### config.mk
export PLATFORM = asap7
export DESIGN_NAME = spi_readback_tx_flat
export DESIGN_NICKNAME = d
export VERILOG_FILES = /design/src/rtl/spi_readback_tx_pkg.sv /design/src/rtl/spi_readback_tx_if.sv /design/src/rtl/spi_tx_shift.sv /design/src/rtl/spi_readback_tx.sv /design/src/flat_wrapper.sv
export SDC_FILE = /design/constraint.sdc
export NUM_CORES = 1
export LEC_CHECK = 0
export BUFFER_PORTS_ARGS = -buffer_cell BUFx2_ASAP7_75t_R
export CAP_MARGIN = 0
export CORE_AREA = 1 1 8.1 8.3
export CORNER = WC
export CTS_BUF_LIST = BUFx16f_ASAP7_75t_R
export DETAILED_ROUTE_END_ITERATION = 12
export DIE_AREA = 0 0 9.1 9.3
export PLACE_DENSITY = 0.66
export SLEW_MARGIN = 20
export SYNTH_ARGS = -nofsm -noshare
export SYNTH_HDL_FRONTEND = slang
export SYNTH_HIERARCHICAL = 1
export SYNTH_MINIMUM_KEEP_SIZE = 0
export SYNTH_SLANG_ARGS = --single-unit
### constraint.sdc
# times in ps, capacitances in fF
create_clock -name SCLK -period 1060 [get_ports SCLK]
set_input_delay 159 -clock SCLK [delete_from_list [all_inputs] [get_ports SCLK]]
set_output_delay 159 -clock SCLK [all_outputs]
set_load 10 [all_outputs]
### src/rtl/spi_readback_tx_pkg.sv
// Shared constants and state encoding for the SPI readback transmit stage.
package spi_readback_tx_pkg;
  localparam int unsigned SPI_ADDR_W     = 7;
  localparam int unsigned SPI_DATA_W     = 8;
  localparam int unsigned SPI_FRAME_BITS = 16;
  localparam int unsigned SPI_CNT_W      = 5;
  localparam logic        SPI_RW_READ    = 1'b1;

  typedef enum logic [2:0] {
    IDLE,
    CMD,
    DATA,
    DONE,
    OVER
  } spi_state_e;
endpackage

### src/rtl/spi_readback_tx_if.sv
// SPI pin and register-file readback signals for spi_readback_tx.
interface spi_readback_tx_if
  import spi_readback_tx_pkg::*;
#(
  parameter int unsigned ADDR_W = SPI_ADDR_W,
  parameter int unsigned DATA_W = SPI_DATA_W
) ();
  logic              SS;
  logic              MOSI;
  logic [DATA_W-1:0] RD_DATA;
  logic [ADDR_W-1:0] RD_ADDR;
  logic              RD_TOG;
  logic              MISO;
  logic              MISO_OE;
  logic              OVERRUN;

  modport slave (
    input  SS, MOSI, RD_DATA,
    output RD_ADDR, RD_TOG, MISO, MISO_OE, OVERRUN
  );

  modport master (
    output SS, MOSI, RD_DATA,
    input  RD_ADDR, RD_TOG, MISO, MISO_OE, OVERRUN
  );
endinterface

### src/rtl/spi_tx_shift.sv
// Falling-edge MISO shifter: loads readback data, shifts MSB first, then releases the pad.
module spi_tx_shift
  import spi_readback_tx_pkg::*;
#(
  parameter int unsigned DATA_W = SPI_DATA_W
) (
  input  logic              SCLK,
  input  logic              clr_n,
  input  logic              load,
  input  logic              shift,
  input  logic              stop,
  input  logic [DATA_W-1:0] rd_data,
  output logic              MISO,
  output logic              MISO_OE
);
  logic [DATA_W-1:0] tx_sr;

  always_ff @(negedge SCLK or negedge clr_n) begin
    if (!clr_n) begin
      tx_sr   <= '0;
      MISO_OE <= 1'b0;
    end else if (load) begin
      tx_sr   <= rd_data;
      MISO_OE <= 1'b1;
    end else if (shift) begin
      tx_sr   <= {tx_sr[DATA_W-2:0], 1'b0};
    end else if (stop) begin
      tx_sr   <= '0;
      MISO_OE <= 1'b0;
    end
  end

  assign MISO = tx_sr[DATA_W-1];
endmodule

### src/rtl/spi_readback_tx.sv
// SPI slave transmit stage: decodes the command byte and shifts readback data out on MISO.
module spi_readback_tx
  import spi_readback_tx_pkg::*;
#(
  parameter int unsigned ADDR_W = SPI_ADDR_W,
  parameter int unsigned DATA_W = SPI_DATA_W
) (
  input  logic                 SCLK,
  input  logic                 RST,
  spi_readback_tx_if.slave     bus
);
  localparam int unsigned FRAME_BITS = 1 + ADDR_W + DATA_W;
  localparam logic [SPI_CNT_W-1:0] CNT_CMD_LAST  = SPI_CNT_W'(ADDR_W);
  localparam logic [SPI_CNT_W-1:0] CNT_CMD_END   = SPI_CNT_W'(ADDR_W + 1);
  localparam logic [SPI_CNT_W-1:0] CNT_DATA_LAST = SPI_CNT_W'(FRAME_BITS - 1);
  localparam logic [SPI_CNT_W-1:0] CNT_FRAME_END = SPI_CNT_W'(FRAME_BITS);

  spi_state_e          state, state_nxt;
  logic [SPI_CNT_W-1:0] bit_cnt;
  logic [ADDR_W-1:0]    cmd_sr;
  logic [ADDR_W:0]      cmd_word;
  logic                 rd_flag;
  logic                 frame_clr_n;
  logic                 cmd_last, cmd_is_read, ovr_set;
  logic                 tx_load, tx_shift, tx_stop;

  // SS high clears the frame logic; RD_ADDR/RD_TOG survive it and only see RST.
  assign frame_clr_n = RST & ~bus.SS;
  assign cmd_word    = {cmd_sr, bus.MOSI};

  always_ff @(posedge SCLK or negedge frame_clr_n) begin
    if (!frame_clr_n) begin
      state       <= IDLE;
      bit_cnt     <= '0;
      cmd_sr      <= '0;
      rd_flag     <= 1'b0;
      bus.OVERRUN <= 1'b0;
    end else begin
      state <= state_nxt;
      if (bit_cnt != '1)
        bit_cnt <= bit_cnt + 1'b1;
      if (state == IDLE || state == CMD)
        cmd_sr <= cmd_word[ADDR_W-1:0];
      if (cmd_last && cmd_is_read)
        rd_flag <= 1'b1;
      if (ovr_set)
        bus.OVERRUN <= 1'b1;
    end
  end

  always_comb begin
    state_nxt = state;
    unique case (state)
      IDLE:    state_nxt = CMD;
      CMD:     if (bit_cnt == CNT_CMD_LAST) state_nxt = DATA;
      DATA:    if (bit_cnt == CNT_DATA_LAST) state_nxt = DONE;
      DONE:    state_nxt = OVER;
      OVER:    state_nxt = OVER;
      default: state_nxt = IDLE;
    endcase
  end

  // Falling-edge strobes key off the count left by the preceding rising edge.
  always_comb begin
    cmd_last    = (state == CMD) && (bit_cnt == CNT_CMD_LAST);
    cmd_is_read = (cmd_word[ADDR_W] == SPI_RW_READ);
    ovr_set     = (state == DONE);
    tx_load     = rd_flag && (bit_cnt == CNT_CMD_END);
    tx_shift    = rd_flag && (bit_cnt > CNT_CMD_END) && (bit_cnt < CNT_FRAME_END);
    tx_stop     = rd_flag && (bit_cnt == CNT_FRAME_END);
  end

  always_ff @(posedge SCLK or negedge RST) begin
    if (!RST) begin
      bus.RD_ADDR <= '0;
      bus.RD_TOG  <= 1'b0;
    end else if (cmd_last) begin
      bus.RD_ADDR <= cmd_word[ADDR_W-1:0];
      if (cmd_is_read)
        bus.RD_TOG <= ~bus.RD_TOG;
    end
  end

  spi_tx_shift #(
    .DATA_W(DATA_W)
  ) u_tx_shift (
    .SCLK    (SCLK),
    .clr_n   (frame_clr_n),
    .load    (tx_load),
    .shift   (tx_shift),
    .stop    (tx_stop),
    .rd_data (bus.RD_DATA),
    .MISO    (bus.MISO),
    .MISO_OE (bus.MISO_OE)
  );
endmodule

### src/flat_wrapper.sv
// flat-port wrapper written by rule: the top's interface ports become plain ports
module spi_readback_tx_flat import spi_readback_tx_pkg::*;
#(
  parameter int unsigned ADDR_W = SPI_ADDR_W,
  parameter int unsigned DATA_W = SPI_DATA_W
)
  (SCLK, RST, bus_SS, bus_MOSI, bus_RD_DATA, bus_RD_ADDR, bus_RD_TOG, bus_MISO, bus_MISO_OE, bus_OVERRUN);
  spi_readback_tx_if #(.ADDR_W(ADDR_W), .DATA_W(DATA_W)) bus_i ();
  input  logic SCLK;
  input  logic RST;
  input wire logic [$bits(bus_i.SS)-1:0] bus_SS;
  input wire logic [$bits(bus_i.MOSI)-1:0] bus_MOSI;
  input wire logic [$bits(bus_i.RD_DATA)-1:0] bus_RD_DATA;
  output wire logic [$bits(bus_i.RD_ADDR)-1:0] bus_RD_ADDR;
  output wire logic [$bits(bus_i.RD_TOG)-1:0] bus_RD_TOG;
  output wire logic [$bits(bus_i.MISO)-1:0] bus_MISO;
  output wire logic [$bits(bus_i.MISO_OE)-1:0] bus_MISO_OE;
  output wire logic [$bits(bus_i.OVERRUN)-1:0] bus_OVERRUN;
  assign bus_i.SS = bus_SS;
  assign bus_i.MOSI = bus_MOSI;
  assign bus_i.RD_DATA = bus_RD_DATA;
  assign bus_RD_ADDR = bus_i.RD_ADDR;
  assign bus_RD_TOG = bus_i.RD_TOG;
  assign bus_MISO = bus_i.MISO;
  assign bus_MISO_OE = bus_i.MISO_OE;
  assign bus_OVERRUN = bus_i.OVERRUN;
  spi_readback_tx #(.ADDR_W(ADDR_W), .DATA_W(DATA_W)) u_core (.SCLK(SCLK), .RST(RST), .bus(bus_i));
endmodule
==> insert_results.sql, run 1 <==
INSERT INTO impl_metrics (metric_group, metric, value, unit) VALUES
('placed_design', 'pre_cts_ws', '114', 'ps'),
('cts', 'h_tree_level_count', '2', ''),
('sta', 'final_max_slew_viol_count', '0', ''),
('yosys', 'yosys_warnings', '34', ''),
('die', 'die_area', '84.6', 'sq um'),
('yosys', 'postSynth.asyncResetShare', '100', '%'),
('yosys', 'post_synth_inst_count', '160', ''),
('sta', 'report.final.setup_viol', '0', ''),
('routing', 'detail_route.drc_violations', '0', ''),
('cts', 'cts_setup_buffers', '0', ''),
('layout', 'nNetsFinal', '236', ''),
('sta', 'final_hold_viol_count', '0', ''),
('placed_design', 'rd_place_congestion', '0.560', ''),
('sta', 'final.hold.worst_slack', '83.6', 'ps'),
('global_route', 'grt_start_max_net_pins', '27', ''),
('setup_path', 'crit_path_max_incr_delay', '125', 'ps'),
('routing', 'antenna_violating_nets_left', '0', ''),
('placed_design', 'place_inst', '261', ''),
('power_and_ir_drop', 'ir_worst_vdd', '1130', 'uV'),
('die', 'core_area', '49.7', 'sq um'),
('yosys', 'ys_seq_area_share', '53.8', '%'),
('layout', 'flow.area_growth_from_synthesis', '25.6', '%'),
('global_route', 'grt-ovfl-total', '0', ''),
('flow_run', 'max_cap_viol_count', '0', ''),
('die', 'floorplan.rows', '26', ''),
('layout', 'finish.cell_count_without_fillers', '277', ''),
('routing', 'route.detailed.vias_per_inst', '5.77', ''),
('sta', 'setup_repair_after_global_routing_missed_its_margin', 'no', ''),
('sta', 'worstMarginPinSlew', '231', 'ps'),
('layout', 'drive_above_1_share', '31.6', '%'),
('layout', 'multi_input_area', '8.81', 'sq um'),
('yosys', 'synth.ff_latch_count', '34', ''),
('setup_path', 'data_arrival_time_at_the_worst_slack_endpoint', '468', 'ps'),
('global_route', 'first_global_vias', '1438', ''),
('setup_path', 'path_buf_inv', '1', ''),
('sta', 'fin_ws', '124', 'ps'),
('setup_path', 'worstSetupPathType', 'reg -> reg', ''),
('cts', 'post_cts.resized_instances', '0', ''),
('setup_path', 'end_kind', 'flip-flop', ''),
('cts', 'tritoncts.num_buffers', '5', ''),
('cts', 'clock_tree_from_tritoncts', 'built', ''),
('setup_path', 'critical_path.cell_chain', 'AND3x1 > OR4x1 > INVx1 > NOR2x2 > AO221x1 > OA21x2', ''),
('setup_path', 'path_max_fanout', '9', ''),
('sta', 'timing.setup.tns', '0', 'ps'),
('routing', 'drt_first_pass_iters', '4', ''),
('routing', 'post_drt_wl_per_cell', '1.40', 'um'),
('power_and_ir_drop', 'power_density', '2400', 'mW/mm^2'),
('setup_path', 'slowest_stage', 'DFFASRHQNx1_ASAP7_75t_R', ''),
('global_route', 'grt_first_pass_wirelength', '657', 'um'),
('sta', 'clock_skew', '18.1', 'ps'),
('cts', 'clock_tree.buffer_depth', '2', ''),
('outcome', 'outcome', 'finished, final reports clean', ''),
('routing', 'detailed_router_s_first_iteration_violation_count', '42', ''),
('cts', 'clk_pin_slew_worst_paths', '15', 'ps'),
('cts', 'clockRootBuffer', 'BUFx16f_ASAP7_75t_R', ''),
('cts', 'numClockSinks', '34', ''),
('yosys', 'synth_top_cell_area_share', '53.8', '%'),
('yosys', 'yosys.area.top_type', 'DFFASRHQNx1_ASAP7_75t_R', ''),
('setup_path', 'worst_ep_required_time', '593', 'ps'),
('power_and_ir_drop', 'static-leakage-power', '278', 'nW'),
('yosys', 'synthDistinctLibCells', '26', ''),
('yosys', 'ys.flop_type', 'DFFASRHQNx1_ASAP7_75t_R', ''),
('placed_design', 'hpwlAfterDp', '287', 'um'),
('routing', 'drt-total-wl', '389', 'um'),
('die', 'initial_util', '48.2', '%'),
('layout', 'num_antenna_cells', '0', ''),
('die', 'dieWidth', '9.10', 'um'),
('yosys', 'yosys-top-cells-area', 'DFFASRHQNx1_ASAP7_75t_R, OA21x2_ASAP7_75t_R, INVx1_ASAP7_75t_R', ''),
('layout', 'seq_area', '12.9', 'sq um'),
('hold_path', 'timing.hold.worst.class', 'reg -> reg', ''),
('setup_path', 'cp_top_family', 'simple AND/OR/NAND/NOR gates', '');
per-stage QoR:
step / util [%] / power [W] / instance area (sq um)
after floorplan: - / 0.0000304 / 25.4
after global placement: 56.3 / 0.0000319 / 27.9
after detailed placement: 56.3 / 0.0000320 / 27.9
after CTS: 60.6 / 0.0000727 / 30.1
after global routing: 60.6 / 0.0000744 / 30.1
final: 60.6 / 0.0000723 / 30.1
cell type report:
cell class / instances / share of cell area (%)
clock inverter: 12 / 1.94
tap: 52 / 5.04
clock buffer: 5 / 5.33
sequential: 34 / 42.8
timing repair buffer: 23 / 5.57
tie: 34 / 4.94
multi-input combinational: 82 / 29.3
inverter: 35 / 5.09
sequential cells by signal, summed over array words and instances (netlist names):
| name | flops |
|---|---|
| u_core/bus.RD_ADDR | 7 |
| u_core/bus.OVERRUN | 1 |
| u_core/cmd_sr | 7 |
| u_core/rd_flag | 1 |
| u_core/state | 3 |
| u_core/u_tx_shift/tx_sr | 8 |
| u_core/u_tx_shift/MISO_OE | 1 |
| u_core/bus.RD_TOG | 1 |
| u_core/bit_cnt | 5 |
layer usage:
metal / vias to the layer above / routed length [um] / global-route usage, %
M5: 0 / 8 / 2.05
M1: 628 / - / -
M2: 884 / 149 / 13.4
M4: 14 / 30 / 2.46
M3: 73 / 201 / 11.8
M7: - / 0 / 0
M6: 0 / 0 / 0
logic make-up after synthesis:
group / share of synthesized area, %
DFF: 53.8
buffers and inverters: 9.07
other: 0.365
and+or+nand+nor: 17.9
xor gates and xnor gates: 0.730
AOI/OAI and AO/OA: 18.1
where the power goes:
part	internal, W	switching, W
combinational	0.00000240	0.00000451
clock	0.0000274	0.0000148
sequential	0.0000225	0.000000475
cell usage in the layout, fill, tap and decap left out:
| master | instances |
|---|---|
| AO21x1_ASAP7_75t_R | 5 |
| OR4x1_ASAP7_75t_R | 1 |
| OR5x2_ASAP7_75t_R | 8 |
| OR3x1_ASAP7_75t_R | 4 |
| AND2x2_ASAP7_75t_R | 3 |
| OR3x2_ASAP7_75t_R | 1 |
| OA31x2_ASAP7_75t_R | 1 |
| DFFASRHQNx1_ASAP7_75t_R | 34 |
| INVx3_ASAP7_75t_R | 2 |
| BUFx2_ASAP7_75t_R | 23 |
| OA21x2_ASAP7_75t_R | 25 |
| TIEHIx1_ASAP7_75t_R | 34 |
| OR4x2_ASAP7_75t_R | 1 |
| NOR3x1_ASAP7_75t_R | 1 |
| AOI21x1_ASAP7_75t_R | 1 |
| NOR2x1_ASAP7_75t_R | 2 |
| XNOR2x1_ASAP7_75t_R | 1 |
| BUFx16f_ASAP7_75t_R | 5 |
| OR2x2_ASAP7_75t_R | 1 |
| AND4x1_ASAP7_75t_R | 3 |
| AND3x1_ASAP7_75t_R | 3 |
| NOR2x2_ASAP7_75t_R | 1 |
| AND5x1_ASAP7_75t_R | 1 |
| AO221x1_ASAP7_75t_R | 7 |
| INVx1_ASAP7_75t_R | 45 |
| NAND2x1_ASAP7_75t_R | 12 |
path summary, 6_finish.rpt:
| kind | start | to | slack [ps] | depth (start not counted) |
|---|---|---|---|---|
| min in group asynchronous | RST | u_core/bus.RD_ADDR[0] | 104 | 1 |
| max | u_core/bit_cnt[0] | u_core/u_tx_shift/tx_sr[6] | 124 | 6 |
| max in group asynchronous | RST | u_core/u_tx_shift/MISO_OE | 313 | 2 |
| min | u_core/bus.OVERRUN | u_core/bus.OVERRUN | 84 | 1 |
| max reg2reg | u_core/bit_cnt[0] | u_core/u_tx_shift/tx_sr[6] | 124 | 6 |
| min reg2reg | u_core/bus.OVERRUN | u_core/bus.OVERRUN | 84 | 1 |
No activity file was read; power rests on OpenSTA's default activity.
==> inputs of run 2 (changes only) <==
CORE_AREA = 1 1 8.4 7.9   (was 1 1 8.1 8.3)
DIE_AREA = 0 0 9.4 8.9   (was 0 0 9.1 9.3)
PLACE_DENSITY = unset   (was 0.66)
PLACE_DENSITY_LB_ADDON = 0.15   (was unset)
==> run 2 against run 1 <==
- flip-flop and latch count did not move
- sequential power barely moved
- via count rose by 3.2%
- critical endpoint is now bus_MISO_OE
- critical path type is now reg -> out
- sequential share of layout area fell by 0.23 points
- non-clock buffer count fell by 1
- final area rose by 0.53%
- count of clock-buffer cells in the layout rose by 1
==> insert_results.sql, run 2 (synthesis results as in run 1) <==
INSERT INTO impl_metrics (metric_group, metric, value, unit) VALUES
('outcome', 'outcome', 'finished, final reports clean', ''),
('power_and_ir_drop', 'internal-power', '0.0000572', 'W'),
('sta', 'final_hold_viol_count', '0', ''),
('global_route', 'gr_util_all_layers', '6.78', '%'),
('cts', 'h_tree_level_count', '2', ''),
('global_route', 'first_global_vias', '1552', ''),
('power_and_ir_drop', 'power.share.combinational', '9.1', '%'),
('global_route', 'grt-ovfl-total', '0', ''),
('layout', 'num_antenna_cells', '0', ''),
('sta', 'report.final.setup_viol', '0', ''),
('flow_run', 'max_cap_viol_count', '0', ''),
('sta', 'clock_skew', '18.2', 'ps'),
('layout', 'largest_register_ff_count', '8', ''),
('placed_design', 'port_buffers', '22', ''),
('cts', 'clockRootBuffer', 'BUFx16f_ASAP7_75t_R', ''),
('layout', 'largest_registers', 'u_core/u_tx_shift/tx_sr (8), u_core/bus.RD_ADDR (7), u_core/cmd_sr (7)', ''),
('setup_path', 'end_kind', 'output pin', ''),
('global_route', 'grt_first_pass_wirelength', '706', 'um'),
('power_and_ir_drop', 'switching_share', '26.5', '%'),
('setup_path', 'slowest_stage', 'DFFASRHQNx1_ASAP7_75t_R', ''),
('setup_path', 'worst-r2r-setup-slack', '124', 'ps'),
('cts', 'numClockSinks', '34', ''),
('layout', 'layout_common_cells', 'INVx1_ASAP7_75t_R, DFFASRHQNx1_ASAP7_75t_R, TIEHIx1_ASAP7_75t_R', ''),
('sta', 'final_max_slew_viol_count', '0', ''),
('cts', 'clk_pin_slew_worst_paths', '15', 'ps'),
('setup_path', 'worstSetupPathType', 'reg -> out', ''),
('cts', 'clock_tree.buffer_depth', '2', ''),
('routing', 'post_drt_wl_per_cell', '1.56', 'um'),
('layout', 'nNetsFinal', '235', ''),
('global_route', 'grt_start_max_net_pins', '27', ''),
('power_and_ir_drop', 'power_frac_clock', '61.5', '%'),
('routing', 'antenna_violating_nets_left', '0', ''),
('die', 'dieWidth', '9.40', 'um'),
('power_and_ir_drop', 'seq_power_share', '29.5', '%'),
('setup_path', 'reg2reg_from', 'u_core/bit_cnt[0]', ''),
('power_and_ir_drop', 'p_switching', '0.0000208', 'W'),
('setup_path', 'path_max_fanout', '2', ''),
('cts', 'cts_setup_buffers', '0', ''),
('layout', 'flow.area_growth_from_synthesis', '26.3', '%'),
('cts', 'clk-insertion-delay-late', '70', 'ps'),
('sta', 'timing.setup.tns', '0', 'ps'),
('routing', 'route.detailed.vias_per_inst', '6.02', ''),
('routing', 'drt_first_pass_iters', '4', ''),
('layout', 'drive_above_1_share', '31.7', '%'),
('cts', 'post_cts.resized_instances', '0', ''),
('layout', 'finalCoreUtilization', '61.0', '%'),
('setup_path', 'worst_ep_required_time', '901', 'ps'),
('hold_path', 'timing.hold.worst.class', 'reg -> reg', ''),
('routing', 'drt-total-wl', '428', 'um'),
('layout', 'finish.cell_count_without_fillers', '274', ''),
('die', 'core_area', '49.6', 'sq um'),
('die', 'die_area', '83.7', 'sq um'),
('power_and_ir_drop', 'ir_worst_vdd', '975', 'uV'),
('layout', 'largest_register', 'u_core/u_tx_shift/tx_sr', ''),
('setup_path', 'crit_path_max_incr_delay', '94', 'ps'),
('die', 'floorplan.rows', '25', ''),
('routing', 'detailed_router_s_first_iteration_violation_count', '39', ''),
('setup_path', 'critical_path.cell_chain', 'INVx1 > BUFx2', ''),
('setup_path', 'start_kind', 'flip-flop', ''),
('sta', 'worstMarginPinSlew', '232', 'ps'),
('die', 'pin_count', '23', ''),
('cts', 'cts_hold_repair.buffers', '0', ''),
('setup_path', 'worst_setup_path_startpoint', 'u_core/u_tx_shift/MISO_OE', ''),
('die', 'fp.dieH', '8.90', 'um'),
('routing', 'detail_route.drc_violations', '0', ''),
('cts', 'tritoncts.num_buffers', '5', ''),
('cts', 'clock_tree_from_tritoncts', 'built', ''),
('placed_design', 'rd_place_congestion', '0.532', ''),
('sta', 'setup_repair_after_global_routing_missed_its_margin', 'no', ''),
('routing', 'vias', '1650', ''),
('power_and_ir_drop', 'static-leakage-power', '283', 'nW'),
('hold_path', 'hold_start', 'u_core/bus.OVERRUN', ''),
('setup_path', 'data_arrival_time_at_the_worst_slack_endpoint', '778', 'ps'),
('placed_design', 'place_inst', '258', ''),
('die', 'initial_util', '48.3', '%'),
('sta', 'timing.slew.headroom', '27.6', '%'),
('layout', 'final_common_cell', 'INVx1_ASAP7_75t_R', ''),
('placed_design', 'hpwlAfterDp', '313', 'um'),
('power_and_ir_drop', 'power_density', '2590', 'mW/mm^2');
run 2: cell types whose count changed in the layout (fill, tap and decap cells not counted):
cell / before / now
INVx4_ASAP7_75t_R: 0 / 1
BUFx2_ASAP7_75t_R: 23 / 22
INVx3_ASAP7_75t_R: 2 / 1
INVx1_ASAP7_75t_R: 45 / 44
BUFx16f_ASAP7_75t_R: 5 / 6
run 2: worst max-delay path, delay by kind of cell, from the launching register on:
family                 cells  cell delay [ps]
buffers and inverters      2               80
DFF                        1               94
run 2: worst paths after layout:
check,to,depth (start not counted)
setup / recovery,bus_MISO_OE,2
hold / removal,u_core/bus.OVERRUN,1
setup reg to reg,u_core/u_tx_shift/tx_sr[1],6
hold reg to reg,u_core/bus.OVERRUN,1
max in group asynchronous,u_core/u_tx_shift/tx_sr[0],2
min in group asynchronous,u_core/bus.RD_ADDR[4],1
run 2: area by class of cell:
cell class | count | area [sq um]
clock inverters | 11 | 0.554
fillers | 260 | 19.3
clock buffers | 6 | 1.92
tie cells | 34 | 1.49
inverters | 35 | 1.53
flip-flops and latches | 34 | 12.9
well taps | 50 | 1.46
repair buffers | 22 | 1.60
multi-input cells | 82 | 8.81
run 2: layer usage:
layer  up-vias  GRT usage (%)  wire length (um)
M1         626              -                 -
M2         910           14.9               159
M4          19           2.91                45
M5           0           2.82                21
M6           0              0                 0
M3          95           12.7               202
M7           -              0                 0
run 2: through the flow:
| step | hold slack (ps) | worst slack (ps) | instance area (sq um) | total power, W |
|---|---|---|---|---|
| after floorplan | 78.2 | 140 | 25.4 | 0.0000304 |
| after global placement | 81.1 | 120 | 27.8 | 0.0000320 |
| after detailed placement | 80.6 | 112 | 27.8 | 0.0000321 |
| after CTS | 82.6 | 123 | 30.3 | 0.0000787 |
| after global routing | 85.1 | 112 | 30.3 | 0.0000804 |
| final | 82.8 | 123 | 30.3 | 0.0000783 |
run 2: power groups by stage:
stage	combinational (W)	sequential, W	clock (W)
final	0.00000712	0.0000231	0.0000481
after detailed placement	0.00000705	0.0000234	0.00000163
after global placement	0.00000698	0.0000234	0.00000163
after floorplan	0.00000550	0.0000233	0.00000163
after global routing	0.00000743	0.0000231	0.0000499
after CTS	0.00000708	0.0000231	0.0000485
